[src/rtl/fetch_if.sv]
// fetch_if: signal bundle between the instruction-fetch sequencer, the
// combinational instruction ROM and the decode stage.
//
// Signals:
//   imem_addr      ROM address (the sequencer's PC)
//   imem_data      ROM byte at imem_addr, valid in the same cycle
//   instr_valid    prefetch queue head is valid
//   instr_ready    decode accepts the head this cycle
//   instr_data     head opcode byte (0 when the queue is empty)
//   instr_pc       address the head byte came from (0 when the queue is empty)
//   redirect_valid branch/jump taken this cycle
//   redirect_addr  branch/jump target
//   halted         sequencer has fetched a HALT opcode
//
// Modports:
//   master  the fetch sequencer side
//   slave   the ROM / decode / branch-unit side
interface fetch_if;
    logic [7:0] imem_addr;
    logic [7:0] imem_data;
    logic       instr_valid;
    logic       instr_ready;
    logic [7:0] instr_data;
    logic [7:0] instr_pc;
    logic       redirect_valid;
    logic [7:0] redirect_addr;
    logic       halted;

    modport master (
        output imem_addr,
        input  imem_data,
        output instr_valid,
        input  instr_ready,
        output instr_data,
        output instr_pc,
        input  redirect_valid,
        input  redirect_addr,
        output halted
    );

    modport slave (
        input  imem_addr,
        output imem_data,
        input  instr_valid,
        output instr_ready,
        input  instr_data,
        input  instr_pc,
        output redirect_valid,
        output redirect_addr,
        input  halted
    );
endinterface

[src/rtl/fetch_sequencer.sv]
// fetch_sequencer: instruction-fetch controller for the 8-bit CPU.
// Owns the program counter, addresses the combinational instruction ROM,
// buffers fetched bytes in a DEPTH-entry prefetch queue and hands them to
// decode over a valid/ready handshake. Branch redirects flush the queue and
// reload the PC; fetching a HALT opcode stops further fetches until the next
// redirect or reset.
//
// Parameters:
//   RESET_VECTOR  PC value loaded on reset
//   DEPTH         prefetch queue entries (2 or 4)
//   HALT_OPCODE   byte value that stops fetching
//
// Ports:
//   clk          system clock, rising edge
//   rst          synchronous active-high reset
//   bus          fetch_if.master (ROM, decode and redirect signals)
//   fetch_count  (FETCH_PERF_EN only) saturating count of queue pushes
//   stall_count  (FETCH_PERF_EN only) saturating count of FETCH cycles
//                lost to a full queue with no pop
//
// Optional feature: define FETCH_PERF_EN to add the two performance counters.
module fetch_sequencer #(
    parameter logic [7:0] RESET_VECTOR = 8'h00,
    parameter int         DEPTH        = 2,
    parameter logic [7:0] HALT_OPCODE  = 8'hFF
) (
    input  logic        clk,
    input  logic        rst,
`ifdef FETCH_PERF_EN
    output logic [15:0] fetch_count,
    output logic [15:0] stall_count,
`endif
    fetch_if.master     bus
);

    localparam logic [0:0] ST_FETCH = 1'b0;
    localparam logic [0:0] ST_HALT  = 1'b1;

    // DEPTH is a power of two, so the pointers wrap on their own.
    localparam int PTR_W = (DEPTH > 2) ? 2 : 1;
    localparam int CNT_W = PTR_W + 1;

    logic [0:0]       state;
    logic [7:0]       pc;
    logic [PTR_W-1:0] wr_ptr;
    logic [PTR_W-1:0] rd_ptr;
    logic [CNT_W-1:0] count;
    logic [15:0]      q_mem [DEPTH];

    logic full;
    logic empty;
    logic push;
    logic pop;

    assign full  = (count == CNT_W'(DEPTH));
    assign empty = (count == '0);
    assign pop   = !empty && bus.instr_ready;
    // A full queue can still take a byte when the head leaves this cycle.
    assign push  = (state == ST_FETCH) && !bus.redirect_valid && (!full || pop);

    assign bus.imem_addr   = pc;
    assign bus.instr_valid = !empty;
    assign bus.instr_data  = empty ? 8'h00 : q_mem[rd_ptr][7:0];
    assign bus.instr_pc    = empty ? 8'h00 : q_mem[rd_ptr][15:8];
    assign bus.halted      = (state == ST_HALT);

    // Queue storage: {pc, opcode} per entry, no reset needed.
    always_ff @(posedge clk) begin
        if (push) begin
            q_mem[wr_ptr] <= {pc, bus.imem_data};
        end
    end

    // Control state: PC, FSM and queue pointers.
    always_ff @(posedge clk) begin
        if (rst) begin
            state  <= ST_FETCH;
            pc     <= RESET_VECTOR;
            wr_ptr <= '0;
            rd_ptr <= '0;
            count  <= '0;
        end else if (bus.redirect_valid) begin
            // Redirect discards any concurrent push/pop and a pending halt.
            state  <= ST_FETCH;
            pc     <= bus.redirect_addr;
            wr_ptr <= '0;
            rd_ptr <= '0;
            count  <= '0;
        end else begin
            if (push) begin
                wr_ptr <= wr_ptr + PTR_W'(1);
                pc     <= pc + 8'd1;
                if (bus.imem_data == HALT_OPCODE) begin
                    state <= ST_HALT;
                end
            end
            if (pop) begin
                rd_ptr <= rd_ptr + PTR_W'(1);
            end
            case ({push, pop})
                2'b10:   count <= count + CNT_W'(1);
                2'b01:   count <= count - CNT_W'(1);
                default: count <= count;
            endcase
        end
    end

`ifdef FETCH_PERF_EN
    // Performance counters survive redirects; only rst clears them.
    always_ff @(posedge clk) begin
        if (rst) begin
            fetch_count <= 16'h0000;
            stall_count <= 16'h0000;
        end else begin
            if (push && (fetch_count != 16'hFFFF)) begin
                fetch_count <= fetch_count + 16'd1;
            end
            if ((state == ST_FETCH) && full && !pop && (stall_count != 16'hFFFF)) begin
                stall_count <= stall_count + 16'd1;
            end
        end
    end
`else
    // No performance counters in this build.
`endif

endmodule

[src/flat_wrapper.sv]
// flat-port wrapper written by rule: the top's interface ports become plain ports
module fetch_sequencer_flat 
#(
    parameter logic [7:0] RESET_VECTOR = 8'h00,
    parameter int         DEPTH        = 2,
    parameter logic [7:0] HALT_OPCODE  = 8'hFF
)
  (clk, rst, bus_imem_addr, bus_imem_data, bus_instr_valid, bus_instr_ready, bus_instr_data, bus_instr_pc, bus_redirect_valid, bus_redirect_addr, bus_halted);
  fetch_if bus_i ();
  input  logic clk;
  input  logic rst;
  output wire logic [$bits(bus_i.imem_addr)-1:0] bus_imem_addr;
  input wire logic [$bits(bus_i.imem_data)-1:0] bus_imem_data;
  output wire logic [$bits(bus_i.instr_valid)-1:0] bus_instr_valid;
  input wire logic [$bits(bus_i.instr_ready)-1:0] bus_instr_ready;
  output wire logic [$bits(bus_i.instr_data)-1:0] bus_instr_data;
  output wire logic [$bits(bus_i.instr_pc)-1:0] bus_instr_pc;
  input wire logic [$bits(bus_i.redirect_valid)-1:0] bus_redirect_valid;
  input wire logic [$bits(bus_i.redirect_addr)-1:0] bus_redirect_addr;
  output wire logic [$bits(bus_i.halted)-1:0] bus_halted;
  assign bus_imem_addr = bus_i.imem_addr;
  assign bus_i.imem_data = bus_imem_data;
  assign bus_instr_valid = bus_i.instr_valid;
  assign bus_i.instr_ready = bus_instr_ready;
  assign bus_instr_data = bus_i.instr_data;
  assign bus_instr_pc = bus_i.instr_pc;
  assign bus_i.redirect_valid = bus_redirect_valid;
  assign bus_i.redirect_addr = bus_redirect_addr;
  assign bus_halted = bus_i.halted;
  fetch_sequencer #(.RESET_VECTOR(RESET_VECTOR), .DEPTH(DEPTH), .HALT_OPCODE(HALT_OPCODE)) u_core (.clk(clk), .rst(rst), .bus(bus_i));
endmodule
[config.mk]
export PLATFORM = ihp-sg13g2
export DESIGN_NAME = fetch_sequencer_flat
export DESIGN_NICKNAME = d
export VERILOG_FILES = /design/src/rtl/fetch_if.sv /design/src/rtl/fetch_sequencer.sv /design/src/flat_wrapper.sv
export SDC_FILE = /design/constraint.sdc
export NUM_CORES = 1
export LEC_CHECK = 0
export BUFFER_PORTS_ARGS = -buffer_cell sg13g2_buf_2
export CAP_MARGIN = 15
export CORE_MARGIN = 22
export CORE_UTILIZATION = 55
export CTS_CLUSTER_DIAMETER = 60
export DETAILED_ROUTE_END_ITERATION = 6
export PLACE_DENSITY = 0.81
export SLEW_MARGIN = 25
export SYNTH_ARGS = -nofsm -noshare
export SYNTH_HDL_FRONTEND = slang
export SYNTH_SLANG_ARGS = --single-unit
[constraint.sdc]
create_clock -name clk -period 1.05 [get_ports clk]
set_input_delay 0.21 -clock clk [delete_from_list [all_inputs] [get_ports clk]]
set_output_delay 0.21 -clock clk [all_outputs]
set_load 0.005 [all_outputs]
* Word level (Yosys, flattened, before mapping)
Memory sizes are Yosys's and may differ from the RTL's. A register that Yosys moved wholly into a read port is not among the register bits. Index checks and enable logic that the tools add are counted.
Cells by class: eq/ne operators 4, muxes and demuxes 9, add/subtract/negate cells 5, reductions and logical operators 12, bitwise gates (word level) 1
Operator list (count):
- $mux W8 | 4
- $add A8 B1 Y8 const B | 1
- $eq A8 B8 Y1 const B | 1
- $eq A2 B2 Y1 const B | 2
- $mux W1 | 4
- $pmux W2 S2 | 1
- $reduce_bool A2 Y1 | 2
- $logic_and A1 B1 Y1 | 3
- $logic_not A1 Y1 | 3
- $add A1 B1 Y1 const B | 2
- $add A2 B1 Y2 const B | 1
- $eq A2 B1 Y1 const B | 1
- $logic_not A2 Y1 | 1
- $reduce_and A2 Y1 | 1
- $reduce_or A2 Y1 | 1
- $sub A2 B1 Y2 const B | 1
- $logic_or A1 B1 Y1 | 1
- $not A1 Y1 | 1
Word-level totals: memory bits (writable) 32, flip-flop bits (word level) 13, memories kept 1, output and inout port bits 26
Memory list:
- u_core.q_mem | depth 2, width 16, rd ports 1, clocked after memory_dff 1, wr ports 1, line fetch_sequencer.sv:48 | logic [15:0] q_mem [DEPTH];

* Logic depth before layout (Yosys ltp)
word-level depth 7, depth in mapped cells 6, mapped depth without buffers 4

* Worst setup path before layout
No wires, ideal clock.
kind register to register, start point register u_core.count[1], end point memory u_core.q_mem[1][14], cell stages (with the launch flop) 7, library setup time 122 ps, data required time 928 ps, slack 130 ps, data arrival time 798 ps, cell sequence dfrbpq_1 -> nor2b_2 -> nand2_2 -> nand3_1 -> buf_8 -> buf_8 -> mux2_1
On the way: word-level cells in the longest chain between the ends 7
RTL lines:
- from (decl) | line fetch_sequencer.sv:47 | logic [CNT_W-1:0] count;
- from (signal assigned) | line fetch_sequencer.sv:101 | 2'b10: count <= count + CNT_W'(1);
- from (signal assigned) | line fetch_sequencer.sv:102 | 2'b01: count <= count - CNT_W'(1);
- from (signal assigned) | line fetch_sequencer.sv:103 | default: count <= count;
- $logic_not A2 Y1 | line fetch_sequencer.sv:56 | assign empty = (count == '0);
- $logic_not A1 Y1 | line fetch_sequencer.sv:57 | assign pop = !empty && bus.instr_ready;
- $logic_and A1 B1 Y1 | line fetch_sequencer.sv:57
- $logic_or A1 B1 Y1 * | line fetch_sequencer.sv:59 | assign push = (state == ST_FETCH) && !bus.redirect_valid && (!full || pop);
- $logic_and A1 B1 Y1 * | line fetch_sequencer.sv:59
- $mux W1 * | line fetch_sequencer.sv:69 | if (push) begin
- $mux W1 (not written as such) * | line fetch_sequencer.sv:70 | q_mem[wr_ptr] <= {pc, bus.imem_data};
- to (decl) | line fetch_sequencer.sv:48
Mark *: on every way between the ends. The rest lies on a longest branch, timed or not.

* Worst setup path after layout
start point register u_core.count[1], end point output port bus_instr_data[6]
On the way: word-level cells in the longest chain between the ends 2
RTL lines:
- $logic_not A2 Y1 | line fetch_sequencer.sv:56
- $mux W8 | line fetch_sequencer.sv:63 | assign bus.instr_data = empty ? 8'h00 : q_mem[rd_ptr][7:0];
- to (decl) | line flat_wrapper.sv:16 | output wire logic [$bits(bus_i.instr_data)-1:0] bus_instr_data;
Every way passes these cells.

==> metrics <==
clk slew on worst S/H paths 0.05 ns; flops & latches, synth 46; Critical Path Start Type flop; Clock Sinks 46; critical path endpoint category primary output; layout cell share with drive strength beyond 1 28.2%; initial antenna violation count 0; Die W 131 µm; hpwl dp 5.72 mm; routed wl Metal4 84 µm; 1st-iter DRT viols 57; IO Count 46; min Tclk post-route 1.08 ns; core area 7220 µm²; RSZ-0062 raised after global routing true; Cells after Synth 218; Fill cells 316; DR WL/cell 21.4 µm; CP max FO 8; H-tree depth 3; WHS 0.144 ns; slowest stage delay, CP 0.18 ns; peak supply drop 5.51 mV; WL Metal3 3.27 mm; latest clock arrival within the worst-skew pair 0.23 ns; IO buf count 45; gpl congestion 0.550; mapped cell area 4190 µm²; Synth top area share 53.8%; ANT cells 0; GRT Util Overall 6.11%; HP Class in2reg; CTS root buf buf_4; Layout Nets 367; die span in y 131 µm; tap cells 0; Starting Density 58.0%; Final Max Tran Viols 0; max_cap viols 0; status complete, but fails checks; YS warnings 1; depth of the most critical reg-to-reg path 6; Mapped Avg Cell Area 19.2 µm²; sequential element share of the synthesized area 53.8%; pwr/cell area 721 nW/µm²; Worst path most repeated cell buf_2; number of global-route vias before repair 1894; CP arrival 0.87 ns; drc violations 0; Num CTS Buffers 9; cts hold-fix bufs 0; ys flop type dfrbpq_1; 1st-pass router iterations 4; Leakage Power 150 nW; failing checks setup timing; Synth area leaders dfrbpq_1 54%, mux2_1 12%, a21oi_1 6.1%, nand2b_1 3.5%, nand2_1 2.9%; area leader, netlist dfrbpq_1; worst setup margin -0.0326 ns; largest net degree at the start of global routing 9; worst rel slew slack 94.1%; GRT overflow 0; Highest Clock Rate 0.924 GHz; maximum clock insertion buffer count 2; # setup viols final 17; WL Metal2 4.07 mm; CTS tree built; Final Hold Fails 0; worst hold path stage count 2; overall power 0.00389 W; via count 1810; Setup CP Type reg2out; top routing layer in use Metal4; synthesis-to-finish area growth 28.7%; period utilization 103%; Final ANT Viol Nets 0; Final Skew 0.00407 ns; max-fanout violation count 0; die area 17200 µm²; detailed-route wire length 7.43 mm; WP data required 0.84 ns; FP Rows 22; Worst-Margin Slew 0.148 ns; first-pass GRT wire length 11.7 mm; crit path max-delay cell type dfrbpq_1; number of distinct library cells after synthesis 30; drt via density 5.22; worst-path cell chain buf_2 -> nor2_2 -> buf_8 -> a21oi_1 -> buf_2
==> per-layer routing <==
layer | vias to the layer above | track usage, %
Metal5 | - | 0
Metal1 | 998 | -
Metal3 | 33 | 9.32
Metal2 | 779 | 15.9
Metal4 | 0 | 0
==> registers in the layout, summed over array words and instances (netlist names), named ones only <==
name                  count
u_core.wr_ptr             1
u_core.q_mem             32
u_core.count              2
u_core.rd_ptr             1
u_core.bus.halted         1
u_core.bus.imem_addr      8
==> area by class of cell <==
type                    instances  area (µm²)  area share, %
clock buffers                   9         131           2.42
clock inverters                 2        10.9          0.202
inverters                       9        49.0          0.908
multi-input cells             151        1790           33.2
flip-flops and latches         46        2260           41.8
tie cells                      46         334           6.19
repair buffers                 84         827           15.3
==> stage by stage <==
stage	cells	cell area [µm²]	util, %	setup WS, ns	setup TNS (ns)
2_1_floorplan	263	4520	-	0.130	0
3_3_place_gp	328	4990	69.1	0.0362	0
3_5_place_dp	328	4990	69.1	0.00536	0
4_1_cts	345	5320	73.6	-0.0182	-0.226
5_1_grt	347	5400	74.7	-0.101	-1.61
6_report	347	5400	74.7	-0.0326	-0.386
==> cells by family (layout without fill, tap and decap cells) <==
kind of cell / count (synthesis) / after routing / synth area share [%]
other: 1 / 46 / 0.173
multiplexers: 33 / 33 / 14.5
AO/OA/AOI/OAI: 37 / 37 / 8.31
buffers and inverters: 20 / 104 / 5.32
AND/OR/NAND/NOR: 77 / 77 / 16.5
XOR/XNOR: 4 / 4 / 1.39
flip-flops: 46 / 46 / 53.8
==> path summary, 6_finish.rpt <==
| kind | start | endpoint | slack, ns |
|---|---|---|---|
| min | rst | u_core.bus.imem_addr[1] | 0.14 |
| max reg2reg | u_core.count[0] | u_core.q_mem[1][7] | 0.06 |
| max | u_core.count[1] | bus_instr_data[6] | -0.03 |
| min reg2reg | u_core.q_mem[1][2] | u_core.q_mem[1][2] | 0.32 |
==> where the power goes <==
| group | internal (W) | switching (W) | total [W] |
|---|---|---|---|
| registers | 0.00265 | 0.0000854 | 0.00274 |
| logic | 0.000259 | 0.000196 | 0.000455 |
| clock network | 0.000321 | 0.000378 | 0.000699 |
| total | 0.00323 | 0.000659 | 0.00389 |
==> cell usage after synthesis (2+ instances only) <==
master and number:
a21o_1 2, nand2b_1 16, mux2_1 27, nand3_1 6, and4_1 4, o21ai_1 6
nand4_1 2, nand2_1 17, inv_1 9, or2_1 4, a21oi_1 28, nand3b_1 2
nor3_1 4, mux2_2 6, buf_1 6, and2_1 2, nor4_1 2, dfrbpq_1 46
buf_8 3, nor2_1 13, xnor2_1 4
==> worst max-delay path: cells and delay by family, from the launching register on <==
kind	cells	cell delay [ns]
AO/OA/AOI/OAI	1	0.04
buffers and inverters	3	0.29
flip-flops	1	0.18
AND/OR/NAND/NOR	1	0.13
==> cell usage in the layout, fill, tap and decap left out <==
cell,netlist,layout
buf_2,0,57
tiehi,1,46
dfrbpq_1,46,45
mux2_1,27,27
buf_1,6,20
nand2_1,17,17
nand2b_1,16,16
a21oi_2,0,15
a21oi_1,28,13
nor2_1,13,13
inv_1,9,11
buf_4,1,9
buf_8,3,7
nand3_1,6,6
o21ai_1,6,6
mux2_2,6,6
or2_1,4,4
xnor2_1,4,4
and4_1,4,4
nor3_1,4,4
nand3b_1,2,2
a21o_1,2,2
and2_1,2,2
nand4_1,2,2
nor4_1,2,2
nor2_2,1,1
nor2b_2,1,1
nand2_2,1,1
nor2b_1,1,1
and3_1,1,1
a221oi_1,1,1
dfrbpq_2,0,1
==> what timing repair did <==
action                                  in CTS  in global routing
gates resized for setup                     23                 15
endpoints found under the setup margin      16                 40
setup buffers                                6                  3
pin swaps                                    5                  3
(Power assumes the default switching activity.)
